This run uses the ASAP7 PDK with modified .lib files. The gates' delay, capacitance and power values were changed, so the results differ from those of the original ASAP7. The other PDK files (.lef, .gds, wire RC) are unchanged.

$ cat src/rtl/ac_motor_phase_sequencer.sv
// Six-step commutation sequencer for a three-phase bridge: soft-started step rate,
// shared dead-time/enable for the per-phase switch-delay stages, and a safe drain on stop.
module ac_motor_phase_sequencer #(
    parameter int PERIOD_W  = 16,
    parameter int DELAY_W   = 11,
    parameter int RAMP_STEP = 16
) (
    input  logic                clk,
    input  logic                rst_n,
    input  logic                enable,
    input  logic                dir,
    input  logic [PERIOD_W-1:0] period_start,
    input  logic [PERIOD_W-1:0] period_target,
    input  logic [DELAY_W-1:0]  delay_in,
    output logic                s_u,
    output logic                s_v,
    output logic                s_w,
    output logic                sd_enable,
    output logic [DELAY_W-1:0]  delay_out,
    output logic [2:0]          step_idx,
    output logic                step_pulse,
    output logic                busy
);

    localparam int CNT_W = (PERIOD_W > DELAY_W + 1) ? PERIOD_W : DELAY_W + 1;
    localparam logic [PERIOD_W:0] RAMP  = RAMP_STEP[PERIOD_W:0];
    localparam logic [PERIOD_W:0] P_MAX = {1'b0, {PERIOD_W{1'b1}}};
    localparam logic [PERIOD_W:0] P_MIN = (PERIOD_W + 1)'(2);

    typedef enum logic [1:0] {IDLE, START, RUN, STOP} state_t;

    state_t                state, state_nx;
    logic [CNT_W-1:0]      cnt, cnt_nx;
    logic [PERIOD_W-1:0]   cur_period, cur_period_nx;
    logic [2:0]            idx_nx;
    logic [2:0]            phase, phase_nx;
    logic [DELAY_W-1:0]    delay_nx;
    logic                  sd_nx, pulse_nx, busy_nx;
    logic [CNT_W-1:0]      period_last, drain_last;

    function automatic logic [PERIOD_W-1:0] clamp2(input logic [PERIOD_W-1:0] v);
        return (v < PERIOD_W'(2)) ? PERIOD_W'(2) : v;
    endfunction

    // One extra bit keeps cur +/- RAMP from wrapping before the target clamp.
    function automatic logic [PERIOD_W-1:0] ramp_toward(input logic [PERIOD_W-1:0] cur,
                                                        input logic [PERIOD_W-1:0] tgt);
        logic [PERIOD_W:0] c, t, r;
        c = {1'b0, cur};
        t = {1'b0, tgt};
        r = c;
        if (c < t)
            r = (t - c > RAMP) ? c + RAMP : t;
        else if (c > t)
            r = (c - t > RAMP) ? c - RAMP : t;
        if (r < P_MIN)
            r = P_MIN;
        else if (r > P_MAX)
            r = P_MAX;
        return r[PERIOD_W-1:0];
    endfunction

    function automatic logic [2:0] phase_of(input logic [2:0] idx);
        case (idx)
            3'd0:    return 3'b101;
            3'd1:    return 3'b100;
            3'd2:    return 3'b110;
            3'd3:    return 3'b010;
            3'd4:    return 3'b011;
            3'd5:    return 3'b001;
            default: return 3'b000;
        endcase
    endfunction

    assign period_last = CNT_W'(cur_period) - CNT_W'(1);
    assign drain_last  = CNT_W'(delay_out) + CNT_W'(1);
    assign {s_u, s_v, s_w} = phase;

    always_ff @(posedge clk or negedge rst_n) begin
        if (!rst_n) begin
            state      <= IDLE;
            cnt        <= '0;
            cur_period <= PERIOD_W'(2);
            step_idx   <= 3'd0;
            phase      <= 3'b000;
            delay_out  <= '0;
            sd_enable  <= 1'b0;
            step_pulse <= 1'b0;
            busy       <= 1'b0;
        end else begin
            state      <= state_nx;
            cnt        <= cnt_nx;
            cur_period <= cur_period_nx;
            step_idx   <= idx_nx;
            phase      <= phase_nx;
            delay_out  <= delay_nx;
            sd_enable  <= sd_nx;
            step_pulse <= pulse_nx;
            busy       <= busy_nx;
        end
    end

    // Stop takes priority over a coincident step boundary so the bridge never advances while draining.
    always_comb begin
        state_nx      = state;
        cnt_nx        = cnt;
        cur_period_nx = cur_period;
        idx_nx        = step_idx;
        delay_nx      = delay_out;
        sd_nx         = sd_enable;
        pulse_nx      = 1'b0;
        case (state)
            IDLE: begin
                if (enable)
                    state_nx = START;
            end
            START: begin
                delay_nx      = delay_in;
                cur_period_nx = clamp2(period_start);
                idx_nx        = 3'd0;
                cnt_nx        = '0;
                sd_nx         = 1'b1;
                state_nx      = RUN;
            end
            RUN: begin
                if (!enable) begin
                    state_nx = STOP;
                    cnt_nx   = '0;
                end else if (cnt == period_last) begin
                    cnt_nx        = '0;
                    pulse_nx      = 1'b1;
                    delay_nx      = delay_in;
                    cur_period_nx = ramp_toward(cur_period, clamp2(period_target));
                    if (dir)
                        idx_nx = (step_idx == 3'd0) ? 3'd5 : step_idx - 3'd1;
                    else
                        idx_nx = (step_idx == 3'd5) ? 3'd0 : step_idx + 3'd1;
                end else begin
                    cnt_nx = cnt + CNT_W'(1);
                end
            end
            STOP: begin
                if (cnt == drain_last) begin
                    cnt_nx   = '0;
                    sd_nx    = 1'b0;
                    state_nx = IDLE;
                end else begin
                    cnt_nx = cnt + CNT_W'(1);
                end
            end
            default: state_nx = IDLE;
        endcase
        phase_nx = (state_nx == RUN) ? phase_of(idx_nx) : 3'b000;
        busy_nx  = (state_nx != IDLE);
    end

endmodule
$ cat config.mk
export PLATFORM = asap7
export DESIGN_NAME = ac_motor_phase_sequencer
export DESIGN_NICKNAME = d
export VERILOG_FILES = /design/src/rtl/ac_motor_phase_sequencer.sv
export SDC_FILE = /design/constraint.sdc
export NUM_CORES = 1
export LEC_CHECK = 0
export ABC_CLOCK_PERIOD_IN_PS = 447
export BUFFER_PORTS_ARGS = -buffer_cell BUFx2_ASAP7_75t_R
export CAP_MARGIN = 20
export CORE_AREA = 1 1 16.3 16.5
export CORNER = TC
export CTS_BUF_LIST = BUFx4_ASAP7_75t_R BUFx8_ASAP7_75t_R BUFx16f_ASAP7_75t_R
export CTS_CLUSTER_DIAMETER = 30
export DETAILED_ROUTE_END_ITERATION = 10
export DIE_AREA = 0 0 17.3 17.5
export PLACE_DENSITY_LB_ADDON = 0.2
export SYNTH_ARGS = -nofsm -noshare
export SYNTH_HDL_FRONTEND = slang
export SYNTH_SLANG_ARGS = --single-unit
export TC_NLDM_LIB_FILES = /design/modified/asap7sc7p5t_AO_RVT_TT_nldm_211120.lib /design/modified/asap7sc7p5t_INVBUF_RVT_TT_nldm_220122.lib /design/modified/asap7sc7p5t_OA_RVT_TT_nldm_211120.lib /design/modified/asap7sc7p5t_SIMPLE_RVT_TT_nldm_211120.lib /design/modified/asap7sc7p5t_SEQ_RVT_TT_nldm_220123.lib
$ cat constraint.sdc
# times in ps, capacitances in fF
create_clock -name clk -period 447 [get_ports clk]
set_input_delay 0 -clock clk [delete_from_list [all_inputs] [get_ports clk]]
set_output_delay 0 -clock clk [all_outputs]
set_load 0.5 [all_outputs]
$ cat asap7_excerpts/config.mk
# Some lines of asap7/config.mk
# The design's config.mk overrides what is set with ?=.
export DONT_USE_CELLS          = *x1p*_ASAP7* *xp*_ASAP7*
export DONT_USE_CELLS          += SDF* ICG*
export IO_PLACER_H             ?= M4
export IO_PLACER_V             ?= M5
export MIN_ROUTING_LAYER       ?= M2
export MIN_CLK_ROUTING_LAYER   ?= M4
export MAX_ROUTING_LAYER       ?= M7
$ cat asap7_excerpts/tech.lef
# Some lines of asap7/lef/asap7_tech_1x_201209.lef
LAYER M1
  TYPE ROUTING ;
  DIRECTION VERTICAL ;
  PITCH 0.036 ;
  WIDTH 0.018 ;
END M1
LAYER M2
  TYPE ROUTING ;
  DIRECTION HORIZONTAL ;
  WIDTH 0.018 ;
  PITCH 0.045 0.036 ;
END M2
LAYER M3
  TYPE ROUTING ;
  DIRECTION VERTICAL ;
  PITCH 0.036 ;
  WIDTH 0.018 ;
END M3
LAYER M4
  TYPE ROUTING ;
  DIRECTION HORIZONTAL ;
  PITCH 0.048 ;
  WIDTH 0.024 ;
END M4
LAYER M5
  TYPE ROUTING ;
  DIRECTION VERTICAL ;
  PITCH 0.048 ;
  WIDTH 0.024 ;
END M5
LAYER M6
  TYPE ROUTING ;
  DIRECTION HORIZONTAL ;
  PITCH 0.064 ;
  WIDTH 0.032 ;
END M6
LAYER M7
  TYPE ROUTING ;
  DIRECTION VERTICAL ;
  PITCH 0.064 ;
  WIDTH 0.032 ;
  TYPE ROUTING ;
  DIRECTION VERTICAL ;
END M7
# Some lines of asap7/lef/asap7sc7p5t_28_R_1x_220121a.lef
SITE asap7sc7p5t
  CLASS CORE ;
  SIZE 0.054 BY 0.270 ;
END asap7sc7p5t
$ cat asap7_excerpts/setRC.tcl
# Some lines of asap7/setRC.tcl
# Resistance in kohm and capacitance in fF, per um of wire. Final timing uses extracted values instead.
set_layer_rc -layer M2 -resistance 4.62311E-02 -capacitance 1.84542E-01
set_layer_rc -layer M3 -resistance 3.63251E-02 -capacitance 1.53955E-01
set_layer_rc -layer M4 -resistance 2.03083E-02 -capacitance 1.89434E-01
set_layer_rc -layer M5 -resistance 1.93005E-02 -capacitance 1.71593E-01
set_layer_rc -layer M6 -resistance 1.18619E-02 -capacitance 1.76146E-01
set_layer_rc -layer M7 -resistance 1.25311E-02 -capacitance 1.47030E-01
set_wire_rc -signal -resistance 3.23151E-02 -capacitance 1.73323E-01
set_wire_rc -clock -resistance 5.13971E-02 -capacitance 1.44549E-01
$ cat asap7_excerpts/modified/cells.lib
/* Modified .lib (not the original ASAP7 values) */
/* An excerpt, not the whole library; the values are the modified ones that the flow read. Cells:
   for some kinds of gate, the type with the most total area after synthesis of the first run. Some
   cells of the worst setup path after layout of the first run are included. Delay tables are given
   for some arcs of that path, cut to the rows and columns near its slews and loads. Where several
   tables fit an arc's edges, the slowest sets its delay; tables that set no delay on this path are
   left out. Further tables are examples, with their first few index points only. Units and nominal
   conditions, the same in each file, are given once. Other cells, attributes and tables are
   omitted. */
/* /design/modified/asap7sc7p5t_AO_RVT_TT_nldm_211120.lib (modified) */
library (asap7sc7p5t_AO_RVT_TT_nldm_211120) {
  delay_model : table_lookup;
  capacitive_load_unit (1,ff);
  leakage_power_unit : "1pW";
  time_unit : "1ps";
  voltage_unit : "1V";
  input_threshold_pct_fall : 50;
  input_threshold_pct_rise : 50;
  nom_voltage : 0.7;
  output_threshold_pct_fall : 50;
  output_threshold_pct_rise : 50;
  slew_lower_threshold_pct_fall : 10;
  slew_lower_threshold_pct_rise : 10;
  slew_upper_threshold_pct_fall : 90;
  slew_upper_threshold_pct_rise : 90;
  lu_table_template (delay_template_7x7_x1) {
    variable_1 : input_net_transition;
    variable_2 : total_output_net_capacitance;
  }
  power_lut_template (power_template_7x7_x1) {
    variable_1 : input_transition_time;
    variable_2 : total_output_net_capacitance;
  }
  cell (AO21x1_ASAP7_75t_R) {
    area : 0.08748;
    leakage_power () {
      value : 163.8;
    }
    pin (Y) {
      direction : output;
      function : "(A1 * A2) + (B)";
      internal_power () {
        related_pin : "B";
        when : "(!A1 * !A2)";
        rise_power (power_template_7x7_x1) {
          index_1 ("5, 10");
          index_2 ("0.72, 1.44, 2.88");
          values ( \
            "0.0909648, 0.0946134, 0.0976005", \
            "0.0872208, 0.0906633, 0.0937602" \
          );
        }
      }
    }
    pin (A1) {
      direction : input;
      capacitance : 0.606067;
      rise_capacitance : 0.606067;
      fall_capacitance : 0.596752;
    }
    pin (A2) {
      direction : input;
      capacitance : 0.621322;
      rise_capacitance : 0.621322;
      fall_capacitance : 0.620875;
    }
    pin (B) {
      direction : input;
      capacitance : 0.622103;
      rise_capacitance : 0.615316;
      fall_capacitance : 0.622103;
    }
  }
  cell (AO22x2_ASAP7_75t_R) {
    area : 0.1458;
    pin (Y) {
      direction : output;
      function : "(A1 * A2) + (B1 * B2)";
      timing () {
        related_pin : "B2";
        timing_sense : positive_unate;
        timing_type : combinational;
        when : "(!A1 * A2 * B1)";
        cell_fall (delay_template_7x7_x1) {
          index_1 ("40, 80, 160");
          index_2 ("1.44, 2.88");
          values ( \
            "31.6371, 34.7298", \
            "39.8612, 43.08", \
            "51.1184, 54.642" \
          );
        }
      }
    }
    pin (A1) {
      direction : input;
      capacitance : 0.556111;
      rise_capacitance : 0.556111;
      fall_capacitance : 0.554971;
    }
    pin (A2) {
      direction : input;
      capacitance : 0.608959;
      rise_capacitance : 0.601806;
      fall_capacitance : 0.608959;
    }
    pin (B1) {
      direction : input;
      capacitance : 0.595259;
      rise_capacitance : 0.595259;
      fall_capacitance : 0.586141;
    }
    pin (B2) {
      direction : input;
      capacitance : 0.637531;
      rise_capacitance : 0.637498;
      fall_capacitance : 0.637531;
    }
  }
  cell (AOI221x1_ASAP7_75t_R) {
    area : 0.20412;
    pin (Y) {
      direction : output;
      function : "(!A1 * !B1 * !C) + (!A1 * !B2 * !C) + (!A2 * !B1 * !C) + (!A2 * !B2 * !C)";
      timing () {
        related_pin : "B2";
        timing_sense : negative_unate;
        timing_type : combinational;
        when : "(A1 * !A2 * B1 * !C)";
        cell_rise (delay_template_7x7_x1) {
          index_1 ("10, 20");
          index_2 ("0.72, 1.44, 2.88");
          values ( \
            "13.0946, 16.8089, 24.1715", \
            "15.3663, 19.1169, 26.4646" \
          );
        }
      }
    }
    pin (A1) {
      direction : input;
      capacitance : 0.961682;
      rise_capacitance : 0.943471;
      fall_capacitance : 0.961682;
    }
    pin (A2) {
      direction : input;
      capacitance : 0.910654;
      rise_capacitance : 0.901198;
      fall_capacitance : 0.910654;
    }
    pin (B1) {
      direction : input;
      capacitance : 0.961336;
      rise_capacitance : 0.947775;
      fall_capacitance : 0.961336;
    }
    pin (B2) {
      direction : input;
      capacitance : 0.916804;
      rise_capacitance : 0.910041;
      fall_capacitance : 0.916804;
    }
    pin (C) {
      direction : input;
      capacitance : 0.947487;
      rise_capacitance : 0.947487;
      fall_capacitance : 0.946685;
    }
  }
}
/* /design/modified/asap7sc7p5t_INVBUF_RVT_TT_nldm_220122.lib (modified) */
library (asap7sc7p5t_INVBUF_RVT_TT_nldm_211120) {
  lu_table_template (delay_template_7x7_x1) {
    variable_1 : input_net_transition;
    variable_2 : total_output_net_capacitance;
  }
  cell (BUFx2_ASAP7_75t_R) {
    area : 0.0729;
    leakage_power () {
      value : 113.234;
    }
    pin (Y) {
      direction : output;
      function : "A";
    }
    pin (A) {
      direction : input;
      capacitance : 0.400709;
      rise_capacitance : 0.400709;
      fall_capacitance : 0.400672;
    }
  }
  cell (BUFx6f_ASAP7_75t_R) {
    area : 0.1458;
    pin (Y) {
      direction : output;
      function : "A";
      timing () {
        related_pin : "A";
        timing_sense : positive_unate;
        timing_type : combinational;
        cell_rise (delay_template_7x7_x1) {
          index_1 ("20, 40");
          index_2 ("2.88, 5.76");
          values ( \
            "22.0926, 24.7881", \
            "27.6755, 30.4536" \
          );
        }
      }
    }
    pin (A) {
      direction : input;
      capacitance : 0.902153;
      rise_capacitance : 0.901267;
      fall_capacitance : 0.902153;
    }
  }
  cell (INVx1_ASAP7_75t_R) {
    area : 0.04374;
    leakage_power () {
      value : 89.5279;
    }
    pin (Y) {
      direction : output;
      function : "!A";
      timing () {
        related_pin : "A";
        timing_sense : negative_unate;
        timing_type : combinational;
        cell_rise (delay_template_7x7_x1) {
          index_1 ("5, 10");
          index_2 ("0.72, 1.44");
          values ( \
            "8.08137, 11.5143", \
            "10.1783, 13.5906" \
          );
        }
      }
    }
    pin (A) {
      direction : input;
      capacitance : 0.471145;
      rise_capacitance : 0.471145;
      fall_capacitance : 0.470932;
    }
  }
}
/* /design/modified/asap7sc7p5t_OA_RVT_TT_nldm_211120.lib (modified) */
library (asap7sc7p5t_OA_RVT_TT_nldm_211120) {
  lu_table_template (delay_template_7x7_x1) {
    variable_1 : input_net_transition;
    variable_2 : total_output_net_capacitance;
  }
  cell (OA211x2_ASAP7_75t_R) {
    area : 0.11664;
    leakage_power () {
      value : 133.095;
    }
    pin (Y) {
      direction : output;
      function : "(A1 * B * C) + (A2 * B * C)";
      timing () {
        related_pin : "A2";
        timing_sense : positive_unate;
        timing_type : combinational;
        cell_fall (delay_template_7x7_x1) {
          index_1 ("10, 20");
          index_2 ("1.44, 2.88");
          values ( \
            "39.1355, 43.8463", \
            "42.5943, 47.2998" \
          );
        }
      }
    }
    pin (A1) {
      direction : input;
      capacitance : 0.546663;
      rise_capacitance : 0.541098;
      fall_capacitance : 0.546663;
    }
    pin (A2) {
      direction : input;
      capacitance : 0.578937;
      rise_capacitance : 0.578649;
      fall_capacitance : 0.578937;
    }
    pin (B) {
      direction : input;
      capacitance : 0.441069;
      rise_capacitance : 0.441069;
      fall_capacitance : 0.434055;
    }
    pin (C) {
      direction : input;
      capacitance : 0.452988;
      rise_capacitance : 0.452988;
      fall_capacitance : 0.443359;
    }
  }
}
/* /design/modified/asap7sc7p5t_SIMPLE_RVT_TT_nldm_211120.lib (modified) */
library (asap7sc7p5t_SIMPLE_RVT_TT_nldm_211120) {
  lu_table_template (delay_template_7x7_x1) {
    variable_1 : input_net_transition;
    variable_2 : total_output_net_capacitance;
  }
  power_lut_template (power_template_7x7_x1) {
    variable_1 : input_transition_time;
    variable_2 : total_output_net_capacitance;
  }
  cell (AND3x1_ASAP7_75t_R) {
    area : 0.08748;
    leakage_power () {
      value : 105.798;
    }
    pin (Y) {
      direction : output;
      function : "(A * B * C)";
    }
    pin (A) {
      direction : input;
      capacitance : 0.460009;
      rise_capacitance : 0.4595;
      fall_capacitance : 0.460009;
    }
    pin (B) {
      direction : input;
      capacitance : 0.431352;
      rise_capacitance : 0.431352;
      fall_capacitance : 0.422059;
    }
    pin (C) {
      direction : input;
      capacitance : 0.430786;
      rise_capacitance : 0.430786;
      fall_capacitance : 0.420636;
    }
  }
  cell (AND4x1_ASAP7_75t_R) {
    area : 0.10206;
    pin (Y) {
      direction : output;
      function : "(A * B * C * D)";
      timing () {
        related_pin : "D";
        timing_sense : positive_unate;
        timing_type : combinational;
        cell_rise (delay_template_7x7_x1) {
          index_1 ("5, 10, 20, 40");
          index_2 ("0.72, 1.44");
          values ( \
            "29.8845, 34.0865", \
            "30.8019, 35.0035", \
            "32.376, 36.5707", \
            "35.0028, 39.2529" \
          );
        }
      }
    }
    pin (A) {
      direction : input;
      capacitance : 0.463804;
      rise_capacitance : 0.462901;
      fall_capacitance : 0.463804;
    }
    pin (B) {
      direction : input;
      capacitance : 0.430966;
      rise_capacitance : 0.430966;
      fall_capacitance : 0.422112;
    }
    pin (C) {
      direction : input;
      capacitance : 0.428457;
      rise_capacitance : 0.428457;
      fall_capacitance : 0.41815;
    }
    pin (D) {
      direction : input;
      capacitance : 0.442868;
      rise_capacitance : 0.442868;
      fall_capacitance : 0.432746;
    }
  }
  cell (MAJx2_ASAP7_75t_R) {
    area : 0.13122;
    leakage_power () {
      value : 186.809;
    }
    pin (Y) {
      direction : output;
      function : "(A * B) + (A * C) + (B * C)";
      timing () {
        related_pin : "A";
        timing_sense : positive_unate;
        timing_type : combinational;
        cell_rise (delay_template_7x7_x1) {
          index_1 ("5, 10");
          index_2 ("1.44, 2.88, 5.76");
          values ( \
            "24.8594, 29.2706, 36.7606", \
            "26.5516, 30.9541, 38.4436" \
          );
        }
      }
    }
    pin (A) {
      direction : input;
      capacitance : 0.460166;
      rise_capacitance : 0.459886;
      fall_capacitance : 0.460166;
    }
    pin (B) {
      direction : input;
      capacitance : 0.868337;
      rise_capacitance : 0.861453;
      fall_capacitance : 0.868337;
    }
    pin (C) {
      direction : input;
      capacitance : 0.738438;
      rise_capacitance : 0.738438;
      fall_capacitance : 0.737797;
    }
  }
  cell (NAND2x1_ASAP7_75t_R) {
    area : 0.08748;
    leakage_power () {
      value : 135.029;
    }
    pin (Y) {
      direction : output;
      function : "(!A) + (!B)";
      timing () {
        related_pin : "A";
        timing_sense : negative_unate;
        timing_type : combinational;
        cell_rise (delay_template_7x7_x1) {
          index_1 ("5, 10");
          index_2 ("0.72, 1.44");
          values ( \
            "13.594, 17.4771", \
            "15.8412, 19.8517" \
          );
        }
      }
    }
    pin (A) {
      direction : input;
      capacitance : 0.742637;
      rise_capacitance : 0.742637;
      fall_capacitance : 0.715478;
    }
    pin (B) {
      direction : input;
      capacitance : 0.742748;
      rise_capacitance : 0.741632;
      fall_capacitance : 0.742748;
    }
  }
  cell (NOR2x1_ASAP7_75t_R) {
    area : 0.08748;
    leakage_power () {
      value : 109.964;
    }
    pin (Y) {
      direction : output;
      function : "(!A * !B)";
      timing () {
        related_pin : "A";
        timing_sense : negative_unate;
        timing_type : combinational;
        cell_rise (delay_template_7x7_x1) {
          index_1 ("5, 10");
          index_2 ("0.72, 1.44, 2.88");
          values ( \
            "11.4902, 14.9637, 21.8065", \
            "13.3517, 16.8526, 23.731" \
          );
        }
      }
    }
    pin (A) {
      direction : input;
      capacitance : 0.811102;
      rise_capacitance : 0.780632;
      fall_capacitance : 0.811102;
    }
    pin (B) {
      direction : input;
      capacitance : 0.823916;
      rise_capacitance : 0.823916;
      fall_capacitance : 0.821915;
    }
  }
  cell (OR3x1_ASAP7_75t_R) {
    area : 0.08748;
    leakage_power () {
      value : 157.071;
    }
    pin (Y) {
      direction : output;
      function : "(A) + (B) + (C)";
      timing () {
        related_pin : "A";
        timing_sense : positive_unate;
        timing_type : combinational;
        cell_rise (delay_template_7x7_x1) {
          index_1 ("5, 10");
          index_2 ("0.72, 1.44");
          values ( \
            "10.7768, 13.2556", \
            "12.1341, 14.6083" \
          );
        }
      }
    }
    pin (A) {
      direction : input;
      capacitance : 0.579679;
      rise_capacitance : 0.579679;
      fall_capacitance : 0.577624;
    }
    pin (B) {
      direction : input;
      capacitance : 0.542001;
      rise_capacitance : 0.530908;
      fall_capacitance : 0.542001;
    }
    pin (C) {
      direction : input;
      capacitance : 0.542281;
      rise_capacitance : 0.530154;
      fall_capacitance : 0.542281;
    }
  }
  cell (TIEHIx1_ASAP7_75t_R) {
    area : 0.04374;
    leakage_power () {
      value : 1.45554;
    }
    pin (H) {
      direction : output;
      function : "1";
    }
  }
  cell (XNOR2x2_ASAP7_75t_R) {
    area : 0.16038;
    leakage_power () {
      value : 316.96;
    }
    pin (Y) {
      direction : output;
      function : "(A * B) + (!A * !B)";
      timing () {
        related_pin : "B";
        timing_sense : negative_unate;
        timing_type : combinational;
        when : "!A";
        cell_rise (delay_template_7x7_x1) {
          index_1 ("10, 20");
          index_2 ("1.44, 2.88, 5.76");
          values ( \
            "26.7637, 29.716, 35.1231", \
            "29.45, 32.4247, 37.833" \
          );
        }
      }
      internal_power () {
        related_pin : "B";
        when : "!A";
        rise_power (power_template_7x7_x1) {
          index_1 ("5, 10");
          index_2 ("1.44, 2.88");
          values ( \
            "0.406444, 0.412949", \
            "0.403158, 0.409393" \
          );
        }
      }
    }
    pin (A) {
      direction : input;
      capacitance : 0.836483;
      rise_capacitance : 0.832818;
      fall_capacitance : 0.836483;
    }
    pin (B) {
      direction : input;
      capacitance : 0.808699;
      rise_capacitance : 0.808699;
      fall_capacitance : 0.718762;
    }
  }
}
/* /design/modified/asap7sc7p5t_SEQ_RVT_TT_nldm_220123.lib (modified) */
library (asap7sc7p5t_SEQ_RVT_TT_nldm_220123) {
  lu_table_template (delay_template_7x7) {
    variable_1 : input_net_transition;
    variable_2 : total_output_net_capacitance;
  }
  power_lut_template (passive_power_template_7x1) {
    variable_1 : input_transition_time;
  }
  cell (DFFASRHQNx1_ASAP7_75t_R) {
    area : 0.37908;
    leakage_power () {
      value : 496.315;
    }
    pin (QN) {
      direction : output;
      function : "IQN";
      timing () {
        related_pin : "CLK";
        timing_sense : non_unate;
        timing_type : rising_edge;
        cell_fall (delay_template_7x7) {
          index_1 ("20, 40");
          index_2 ("1.44, 2.88, 5.76, 11.52");
          values ( \
            "63.8491, 73.0293, 86.5951, 108.433", \
            "69.5707, 78.7536, 92.3235, 114.176" \
          );
        }
      }
    }
    pin (CLK) {
      direction : input;
      capacitance : 0.449012;
      rise_capacitance : 0.449012;
      fall_capacitance : 0.447263;
      internal_power () {
        when : "(!D * !RESETN * !SETN * !QN)";
        rise_power (passive_power_template_7x1) {
          index_1 ("5, 10, 20");
          values ( \
            "0.307066, 0.303724, 0.298112" \
          );
        }
      }
    }
    pin (D) {
      direction : input;
      capacitance : 0.544829;
      rise_capacitance : 0.544829;
      fall_capacitance : 0.541992;
    }
    pin (RESETN) {
      direction : input;
      capacitance : 0.717596;
      rise_capacitance : 0.717596;
      fall_capacitance : 0.715204;
    }
    pin (SETN) {
      direction : input;
      capacitance : 1.04707;
      rise_capacitance : 1.04492;
      fall_capacitance : 1.04707;
    }
    ff (IQN,IQNN) {
      clear : "!SETN";
      clocked_on : "CLK";
      next_state : "!D";
      preset : "!RESETN";
    }
  }
}
# results with the modified .lib
# The excerpt's cells in the synthesized netlist of the first run
synth_cells_by_type:
  columns: ["lib_cell", "n", "total_area_um2"]
  rows:
  - ["DFFASRHQNx1", 54, 20.470]
  - ["XNOR2x2", 50, 8.019]
  - ["AO21x1", 59, 5.161]
  - ["AND3x1", 56, 4.899]
  - ["OR3x1", 49, 4.287]
  - ["NAND2x1", 47, 4.112]
  - ["NOR2x1", 39, 3.412]
  - ["INVx1", 76, 3.324]
  - ["BUFx2", 42, 3.062]
  - ["OA211x2", 25, 2.916]
  - ["AND4x1", 25, 2.552]
  - ["AOI221x1", 11, 2.245]
  - ["MAJx2", 8, 1.050]
  - ["BUFx6f", 3, 0.437]
  - ["TIEHIx1", 1, 0.044]
  - ["types not in the excerpt (29)", 258, 30.778]
  - ["total", 803, 96.767]

# Cell delays on the worst setup path of the routed design of the first run
# With extracted wires. A load is pins plus wire; the timer also models wire resistance, so a delay can differ from the table's value at that load.
layout_path_start:
  path_type: "reg-to-reg"
  launch_clk_at_ps: 67.5
layout_path_arcs:
  columns: ["lib_cell", "pins", "edge_in_out", "wire_delay_in_ps", "input_slew_ps", "output_load_fF", "arc_delay_ps"]
  rows:
  - ["DFFASRHQNx1", "CLK to QN", "rise to fall", 0.0, 37.0, 3.09, 78.7]
  - ["AO22x2", "B2 to Y", "fall to fall", 0.4, 40.5, 1.06, 30.9]
  - ["OA211x2", "B to Y", "fall to fall", 0.1, 9.3, 2.64, 47.5]
  - ["OA21x2", "A1 to Y", "fall to fall", 0.2, 23.4, 2.59, 37.0]
  - ["OA31x2", "A2 to Y", "fall to fall", 0.3, 18.5, 1.04, 31.2]
  - ["OA221x2", "A1 to Y", "fall to fall", 0.1, 14.0, 0.77, 43.3]
  - ["XNOR2x2", "B to Y", "fall to rise", 0.1, 13.3, 0.56, 25.8]
  - ["AND4x2", "D to Y", "rise to rise", 0.0, 8.0, 4.73, 46.2]
  - ["BUFx6f", "A to Y", "rise to rise", 0.7, 33.0, 3.94, 26.6]
  - ["AND4x1", "D to Y", "rise to rise", 0.3, 12.4, 1.32, 34.7]
  - ["AOI21x1", "B to Y", "rise to fall", 0.1, 20.3, 0.65, 9.3]
  - ["OA211x2", "A2 to Y", "fall to fall", 0.0, 12.1, 1.04, 38.5]
  - ["AOI221x1", "B2 to Y", "fall to rise", 0.1, 16.5, 0.68, 14.4]
layout_capture:
  arrival_ps: 534.0
  required_time_ps: 494.3
  slack_ps: -39.7

# results with the modified .lib
==> run metrics, run 1 <==
status finished, violations left; violated checks setup timing; top cell type's share of synthesized area 21.2%; global-route wire length before repair 3.94 mm; Die W 17.3 um; Final ANT Viol Nets 0; FF-to-FF End cur_period[8]; CP cell instances AO22x2 > OA211x2 > OA21x2 > OA31x2 > OA221x2 > XNOR2x2 > AND4x2 > BUFx6f > AND4x1 > AOI21x1 > OA211x2 > AOI221x1; Slowest cell on crit path DFFASRHQNx1; row count 57; Critical Path RT 494 ps; Top Family by Delay on Critical Path compound AO/OA/AOI/OAI gates; starting density of the core 41.3%; core area 234 um^2; Pwr Density 12000 nW/um^2; Skew-Pair Late Insertion Delay 69 ps; Final Hold Viols 0; RR Startpoint cur_period[6]; RSZ-0062 raised after global routing true; vias 8587; final core utilization 55.4%; clk_skew 5.96 ps; Least-Margin Pin Slew 192 ps; sequential-to-total area share from yosys stat 21.2%; worst reg-to-reg setup slack -40 ps; Cells after Synth 803; CP Class reg -> reg; CTS Root Buffer Type BUFx4; Synth Cell Area 96.8 um^2; Die Span Y 17.5 um; fin worst setup slack -39.7 ps; number of CTS-inserted buffers 5; most used cell, CP OA211x2; Crit. End Element register; vias per cell 6.83; DRC Markers 0; Worst path max stage delay 79 ps; # Max-Cap Violations 0; startpoint types register; Rel. slew slack 39.8%; Worst Hold Depth 5; pre-CTS setup slack -38.5 ps; Total GRT Usage 10.0%; largest net degree at the start of global routing 39; setup TNS -777 ps; boundary pin count 67; Routed WL per cell 2.02 um; YS warnings 1; VDD IR max 0.00391 V; GP Congestion 0.607; vias in the first global route 8073; dominant cell type by area after synthesis DFFASRHQNx1; most frequent cells in the layout 154 x BUFx3, 152 x BUFx2, 74 x INVx1; Worst Path Arrival 534 ps; asr flop ratio synth 100%; Seq cells post-synth 54; fin crit period 487 ps; cells on worst reg2reg path 12; Post-DP HPWL 2.00 mm; max-slew violations 0; Critical Path End cur_period[8]; clk sinks 54; CTS tree built; achievable clock frequency 2050 MHz; Layout area overhead 34.2%; GR Overflow Total 0; Worst-path clk slew 37 ps; Post-Place Cell Area 119 um^2; top flip-flop cell by instance count after synthesis DFFASRHQNx1; top post-synthesis cells by area DFFASRHQNx1 21%, XNOR2x2 8.3%, AO21x1 5.3%; final period utilization 109%; syn avg cell area 0.121 um^2; Worst Path Max Fanout 5; beginning of the critical path cur_period[6]; Netlist cell types 44; hold crit path type in -> reg; drt first pass iters 4; clock buffer depth 2; Design Area, Final 130 um^2; fraction of layout cells with a size suffix above 1 51.6%; ANT cells 0; Pleak 129 nW; PortBufs 66; Stages on worst setup path 12; total die area 303 um^2; drt total wl 2.54 mm; commonest non-fill, non-tap cell in the layout BUFx3; Critical path buffers and inverters 1; setup violators final 32; Layout Nets 1190; htree depth 2; initial DRC count 201
## report_power, final
| group | switching (mW) | internal, mW | total [mW] |
|---|---|---|---|
| sequential | 0.0473 | 0.220 | 0.267 |
| combinational | 0.575 | 0.651 | 1.23 |
| clock | 0.0489 | 0.0223 | 0.0713 |
| total | 0.671 | 0.894 | 1.56 |
## area by class of cell
| class | instances | area (um^2) |
|---|---|---|
| repair buffers | 338 | 29.6 |
| inverters | 76 | 3.35 |
| well taps | 114 | 3.32 |
| fillers | 1278 | 104 |
| flip-flops and latches | 54 | 20.5 |
| multi-input cells | 614 | 69.8 |
| clock inverters | 3 | 0.510 |
| tie cells | 54 | 2.36 |
| clock buffers | 5 | 0.510 |
## per-stage QoR
step	hold WS [ps]	total power [mW]	cells
CTS	0.511	1.54	1248
finish	2.26	1.56	1258
floorplan	-26.9	1.16	856
global placement	24.0	1.43	1143
detailed placement	24.2	1.43	1143
global route	-0.192	1.63	1258
## metal layers
metal | part of all wire (%) | GRT usage, % | up-vias | routed length, um
M5 | 2.5 | 1.86 | 0 | 64
M4 | 7.0 | 1.37 | 60 | 177
M3 | 55 | 23.4 | 390 | 1380
M6 | 0 | 0 | 0 | 0
M7 | 0 | 0 | - | 0
M2 | 36 | 21.3 | 4695 | 908
M1 | - | - | 3442 | -
## logic make-up (layout without fill, tap and decap cells)
kind of cell | Yosys count | after routing | synth area share [%]
and+or+nand+nor | 325 | 326 | 31.4
buffers and inverters | 135 | 422 | 8.35
adders and majority gates | 8 | 8 | 1.08
xor gates and xnor gates | 80 | 80 | 13.3
DFF | 54 | 54 | 21.2
other | 1 | 54 | 0.0452
AOI/OAI and AO/OA | 200 | 200 | 24.7
## worst min-delay path: cells and delay by family
kind                   cells  cell delay [ps]
AOI/OAI and AO/OA          1               17
buffers and inverters      4               73
## worst min-delay path by stage
stage | startpoint | endpoint | slack [ps]
final | delay_in[7] | delay_out[7] | 2
after global routing | delay_in[7] | delay_out[7] | -0.2
after CTS | delay_in[8] | delay_out[8] | 0.5
after detailed placement | delay_in[8] | delay_out[8] | 24
after global placement | delay_in[5] | delay_out[5] | 24
after floorplan | rst_n | cur_period[1] | -27
## repair_timing
item                       CTS  global route
pin swaps                    9            13
hold buffers                85             1
cloned                       1             5
gates resized for setup      9            31
setup endpoints to repair   33            33
setup buffers               11             4
hold endpoints to repair    71             1
## state kept, by name, indices dropped and copies added (netlist names)
register / count
busy: 1
sd_enable: 1
delay_out: 11
cnt: 16
phase: 3
step_pulse: 1
state: 2
cur_period: 16
step_idx: 3
## cells in the mapped netlist (4+ instances only)
cell and count:
OAI21x1 15, NAND3x1 5, OA211x2 25, OR4x1 14, AOI211x1 4, DFFASRHQNx1 54
INVx1 76, MAJx2 8, AND5x1 8, NOR3x1 4, AND3x1 56, AO221x1 6
AOI221x1 11, OA21x2 23, XNOR2x2 50, AND2x2 40, OR3x1 49, AND4x1 25
XOR2x2 30, BUFx2 42, AOI22x1 6, AO32x1 6, AOI21x1 27, BUFx3 13
OAI22x1 5, OR5x1 4, NOR2x1 39, AO21x1 59, OR2x2 30, NAND2x1 47
Note: power is estimated with default switching activity, not from simulation.
==> run 2, diff against run 1 <==
--- a/config.mk
+++ b/config.mk
@@ -19,3 +19,4 @@
 export SYNTH_HDL_FRONTEND = slang
 export SYNTH_SLANG_ARGS = --single-unit
 export TC_NLDM_LIB_FILES = /design/modified/asap7sc7p5t_AO_RVT_TT_nldm_211120.lib /design/modified/asap7sc7p5t_INVBUF_RVT_TT_nldm_220122.lib /design/modified/asap7sc7p5t_OA_RVT_TT_nldm_211120.lib /design/modified/asap7sc7p5t_SIMPLE_RVT_TT_nldm_211120.lib /design/modified/asap7sc7p5t_SEQ_RVT_TT_nldm_220123.lib
+export TNS_END_PERCENT = 50
# results with the modified .lib
==> run 2 against run 1 <==
  * The flow still finishes with violations (setup timing)
  * Highest routed layer unchanged
  * Via count up 0.98%
  * Critical path depth down 1
  * First-iteration DRC count down 0.50%
  * Sequential share of layout area up 0.20 points
  * Sequential power down 1%
  * Global-route usage about the same
==> run metrics, run 2 (synthesized netlist as in run 1, its figures left out) <==
status finished, violations left; violated checks setup timing; Worst Path Max Fanout 7 (+2); fin crit period 490 ps (+3.58 ps); placed cells 1145 (+0.17%); gr busiest metal M3; Die W 17.3 um (unchanged); Die Span Y 17.5 um (unchanged); PortBufs 66 (unchanged); most frequent cells in the layout 155 x BUFx3, 151 x BUFx2, 75 x INVx1; grt M2 use 21.0% (-0.39 points); M4 capacity usage during global routing 1.26% (-0.12 points); number of CTS-inserted buffers 5 (unchanged); Pleak 125 nW (-3.3%); vias in the first global route 7926 (-1.8%); hold crit path type in -> async; CTS tree built; starting density of the core 41.3% (unchanged); setup TNS -913 ps (-136 ps); Worst path max stage delay 80 ps (about the same); CTS Root Buffer Type BUFx4; Slowest cell on crit path DFFASRHQNx1; initial DRC count 200 (-0.50%); Rel. slew slack 44.0% (+4.1 points); Least-Margin Pin Slew 179 ps (-13.2 ps); GR Overflow Total 0 (unchanged); # Max-Cap Violations 0 (unchanged); clk sinks 54 (unchanged); pre-CTS setup slack -45.8 ps (-7.35 ps); global-route wire length before repair 3.90 mm (-0.97%); Crit. End Element register; most used cell, CP OA211x2; routed wl M3 1.40 mm (+1.3%); fin worst setup slack -43.3 ps (-3.58 ps); Skew-Pair Late Insertion Delay 68 ps (about the same); GP Congestion 0.624 (+2.9%); final core utilization 54.7% (-0.70 points); Post-DP HPWL 1.99 mm (-0.72%); fillcell total 1284 (+0.47%); DRC Markers 0 (unchanged); drt total wl 2.52 mm (-0.71%); Routed WL per cell 2.01 um (about the same); Layout area overhead 32.5%; htree depth 2 (unchanged); CP Class reg -> reg; largest registers cnt (16), cur_period (16), delay_out (11); Total GRT Usage 9.99% (-0.028 points); Final ANT Viol Nets 0 (unchanged); total die area 303 um^2 (unchanged); non-filler cells, final 1250 (-0.64%); fraction of layout cells with a size suffix above 1 50.9% (-0.69 points); clock buffer depth 2 (unchanged); M2 WL 915 um (+0.77%); final period utilization 110% (+0.80 points); drt first pass iters 3 (-1); CP cell instances AO22x2 > OA211x2 > OA211x2 > OR3x1 > OA211x2 > OA211x2 > AND5x2 > AND2x2 > OR4x1 > OA211x2 > AOI221x1; ANT cells 0 (unchanged); commonest non-fill, non-tap cell in the layout BUFx3; vias 8671 (+0.98%); clk_skew 6.19 ps (+0.233 ps); Pwr Density 12100 nW/um^2 (+0.30%); largest net degree at the start of global routing 37 (-5.1%); core area 234 um^2 (unchanged); vias per cell 6.94 (+1.6%); Layout Nets 1183 (-0.59%); M4 Wirelength 144 um (-19%); boundary pin count 67 (unchanged); achievable clock frequency 2040 MHz (-0.73%); Worst Path Arrival 539 ps (+5 ps); Worst-path clk slew 36 ps (about the same); setup violators final 31 (-3.1%); Final Hold Viols 0 (unchanged); Critical Path RT 496 ps (about the same); row count 57 (unchanged); VDD IR max 0.00423 V (+8.2%); M3 Track Usage GR 23.7% (+0.32 points); startpoint types register; RSZ-0062 raised after global routing true; max-slew violations 0 (unchanged)
run 2: changes by cell type in the layout (fill, tap and decap cells not counted), sizes merged:
cell	before	now
BUF	343	335
INV	78	77
AND4	25	26
run 2: worst paths after layout:
| path | startpoint | endpoint | slack, ps | cells past startpoint |
|---|---|---|---|---|
| setup / recovery | cur_period[7] | cur_period[9] | -43 | 11 |
| hold / removal | rst_n | cur_period[1] | 3 | 5 |
| setup reg to reg | cur_period[7] | cur_period[9] | -43 | 11 |
| hold reg to reg | sd_enable | sd_enable | 62 | 1 |
| max in group asynchronous | rst_n | cur_period[15] | 366 | 5 |
| min in group clk | delay_in[2] | delay_out[2] | 4 | 5 |
run 2: metrics by stage:
step	power [mW]	area, um^2	hold WS [ps]
3_5_place_dp	1.44	119	24.2
3_3_place_gp	1.44	119	24.0
2_1_floorplan	1.16	101	-26.9
4_1_cts	1.54	128	0.0340
6_report	1.55	128	3.28
5_1_grt	1.61	128	0.424
run 2: repair_timing:
item                                    4_1_cts  5_1_grt
endpoints found under the hold margin        67        2
hold buffers                                 83        2
endpoints found under the setup margin       33       33
cloned                                        2        0
pin swaps                                    15        8
gates resized for setup                      13        7
setup buffers                                 9        2
run 2: final cells by class:
class                           instances  area [um^2]  area share, %
Tie cell                               54         2.36           1.84
Clock inverter                          2        0.423          0.330
Inverter                               76         3.34           2.60
Multi-Input combinational cell        615         69.7           54.4
Tap cell                              114         3.32           2.59
Timing Repair Buffer                  330         28.1           21.9
Sequential cell                        54         20.5           16.0
Clock buffer                            5        0.510          0.398
run 2: where the power goes:
group	internal, mW	total [mW]	leakage (nW)	switching [mW]
sequential	0.220	0.263	15.6	0.0431
clock	0.0207	0.0682	0.938	0.0475
combinational	0.640	1.22	108	0.578
run 2: worst max-delay path: cells and delay by family (launching register included):
family             cells  cell delay [ps]
DFF                    1               80
and+or+nand+nor        4              117
AOI/OAI and AO/OA      7              270
run 2: layer usage:
metal | vias to the layer above | part of all wire, %
M6 | 0 | 0
M2 | 4793 | 36
M1 | 3430 | -
M3 | 397 | 56
M5 | 0 | 2.2
M7 | - | 0
M4 | 51 | 5.7
==> run 3, diff against run 2 <==
--- a/config.mk
+++ b/config.mk
@@ -8,12 +8,14 @@
 export ABC_CLOCK_PERIOD_IN_PS = 447
 export BUFFER_PORTS_ARGS = -buffer_cell BUFx2_ASAP7_75t_R
 export CAP_MARGIN = 20
-export CORE_AREA = 1 1 16.3 16.5
+export CELL_PAD_IN_SITES_DETAIL_PLACEMENT = 0
+export CELL_PAD_IN_SITES_GLOBAL_PLACEMENT = 2
+export CORE_AREA = 1 1 17.5 17.7
 export CORNER = TC
 export CTS_BUF_LIST = BUFx4_ASAP7_75t_R BUFx8_ASAP7_75t_R BUFx16f_ASAP7_75t_R
 export CTS_CLUSTER_DIAMETER = 30
 export DETAILED_ROUTE_END_ITERATION = 10
-export DIE_AREA = 0 0 17.3 17.5
+export DIE_AREA = 0 0 18.5 18.7
 export PLACE_DENSITY_LB_ADDON = 0.2
 export SYNTH_ARGS = -nofsm -noshare
 export SYNTH_HDL_FRONTEND = slang
# results with the modified .lib
==> run 3 against run 2 <==
  * The flow finishes with violations (hold timing, setup timing)
  * Largest power group unchanged
  * Maximum frequency up 0.79%
  * First-iteration DRC count is 2.5% higher
  * Wire length is 5.8% higher
  * Critical path depth up 2
  * Combinational power about the same
  * Register-to-register slack improved by 4 ps
  * Critical path type unchanged
==> run metrics, run 3 (synthesized netlist as in run 1, its figures left out) <==
fin crit period 486 ps (-3.86 ps); final core utilization 47.1% (-7.6 points); vias 8635 (-0.42%); setup TNS -908 ps (+5.39 ps); RSZ-0062 raised after global routing true; starting density of the core 35.7% (-5.6 points); pre-CTS setup slack -45.8 ps (-0.00360 ps); DRC Markers 0 (unchanged); FF-to-FF End cur_period[11]; largest registers cnt (16), cur_period (16), delay_out (11); CTS Root Buffer Type BUFx4; VDD IR max 0.00573 V (+35%); Worst-path clk slew 34 ps (-2 ps); Critical Path RT 496 ps (about the same); total die area 346 um^2 (+14%); status finished, violations left; GP Congestion 0.585 (-6.3%); drt total wl 2.66 mm (+5.8%); boundary pin count 67 (unchanged); CP Class reg -> reg; CTS tree built; vias in the first global route 8248 (+4.1%); most frequent cells in the layout 165 x BUFx3, 153 x BUFx2, 75 x INVx1; Rel. slew slack 46.1% (+2.1 points); Layout area overhead 32.1%; Pwr Total 1.54 mW (-0.55%); Post-DP HPWL 2.17 mm (+9.5%); routed wl M3 1.50 mm (+7.3%); Worst Path Max Fanout 11 (+4); worst reg-to-reg setup slack -39 ps (+4 ps); Die W 18.5 um (+6.9%); number of CTS-inserted buffers 5 (unchanged); row count 61 (+7.0%); drt first pass iters 5 (+2); clk_skew 5.09 ps (-1.10 ps); Pleak 124 nW (-0.40%); Total GRT Usage 9.20% (-0.79 points); Design Area, Final 128 um^2 (-0.32%); Worst Path Arrival 535 ps (-4 ps); clk sinks 54 (unchanged); clock buffer depth 2 (unchanged); hold crit path type in -> async; M2 WL 946 um (+3.4%); M4 Wirelength 131 um (-9.0%); commonest non-fill, non-tap cell in the layout BUFx3; Crit. End Element register; achievable clock frequency 2060 MHz (+0.79%); GR Overflow Total 0 (unchanged); Die Span Y 18.7 um (+6.9%); ANT cells 0 (unchanged); DR top layer M5; fraction of layout cells with a size suffix above 1 50.7% (-0.14 points); largest net degree at the start of global routing 35 (-5.4%); final period utilization 109% (-0.86 points); RR Startpoint cur_period[3]; # Max-Cap Violations 0 (unchanged); Routed WL per cell 2.11 um (+4.8%); startpoint types register; Final ANT Viol Nets 0 (unchanged); violated checks hold timing, setup timing; cells on worst reg2reg path 13 (+2); Min Hold Slack -0.400 ps (-3.68 ps); PortBufs 66 (unchanged); Skew-Pair Late Insertion Delay 68 ps (about the same); Final Hold Viols 1 (+1); global-route wire length before repair 4.08 mm (+4.6%); core area 271 um^2 (+16%); htree depth 2 (unchanged); setup violators final 33 (+6.5%); initial DRC count 205 (+2.5%); Pwr Density 12100 nW/um^2 (-0.23%); Layout Nets 1187 (+0.34%); Post-Place Cell Area 119 um^2 (+0.39%); vias per cell 6.84 (-1.4%); max-slew violations 0 (unchanged); Least-Margin Pin Slew 173 ps (-6.81 ps); fin worst setup slack -39.5 ps (+3.86 ps)
run 3: cell types whose count changed in the layout (fill, tap and decap cells not counted), moves of 2 or more:
cell,before,now
AO21x1,55,57
AO21x2,4,2
BUFx2,151,153
BUFx3,155,165
BUFx6f,24,16
INVx4,0,2
NOR2x1,35,38
NOR2x2,7,4
run 3: per-layer routing:
| layer | up-vias | global-route usage (%) |
|---|---|---|
| M7 | - | 0 |
| M6 | 0 | 0 |
| M5 | 0 | 2.12 |
| M4 | 74 | 0.900 |
| M3 | 369 | 22.3 |
| M2 | 4756 | 18.6 |
| M1 | 3436 | - |
run 3: how the worst max path moves through the flow:
stage	startpoint	end	slack, ps	cells after the start
after CTS	cur_period[3]	cur_period[8]	-43	13
after floorplan	cur_period[7]	cur_period[8]	-35	12
after detailed placement	cur_period[3]	cur_period[8]	-46	13
after global placement	cur_period[3]	cur_period[8]	-47	12
after global routing	cur_period[3]	cur_period[8]	-53	13
final	cur_period[3]	cur_period[11]	-39	13
run 3: metrics by stage:
stage	instances	hold slack [ps]
final	1263	-0.400
after global routing	1263	0.151
after detailed placement	1157	24.3
after CTS	1252	0.0813
after global placement	1157	24.0
after floorplan	856	-26.9
run 3: critical path, stage by stage (launching register included):
cell	delay, ps
DFFASRHQNx1	81
XOR2x2	41
AND3x1	29
OAI21x1	27
OAI21x1	40
BUFx3	31
AOI22x1	10
XOR2x2	30
AND5x2	45
NAND2x2	16
BUFx6f	29
OR3x1	25
OA211x2	44
AOI221x1	14
run 3: final cells by class:
class | instances | area (um^2)
Sequential cell | 54 | 20.5
Clock inverter | 3 | 0.233
Multi-Input combinational cell | 614 | 69.3
Clock buffer | 5 | 0.510
Tie cell | 54 | 2.36
Fill cell | 1476 | 143
Tap cell | 122 | 3.56
Inverter | 76 | 3.34
Timing Repair Buffer | 335 | 28.0
run 3: what timing repair did:
item                                    4_1_cts  5_1_grt
setup buffers                                 5        5
resized for setup                             8        1
endpoints found under the setup margin       33       33
pin swaps                                     7        1
hold endpoints to repair                     66        6
gates cloned                                  1        0
hold buffers                                 81        6
run 3: power breakdown:
part           internal [mW]  switching, mW  total, mW
Clock                 0.0204         0.0477     0.0681
Sequential             0.220         0.0431      0.263
Combinational          0.636          0.574       1.21
Total                  0.877          0.664       1.54
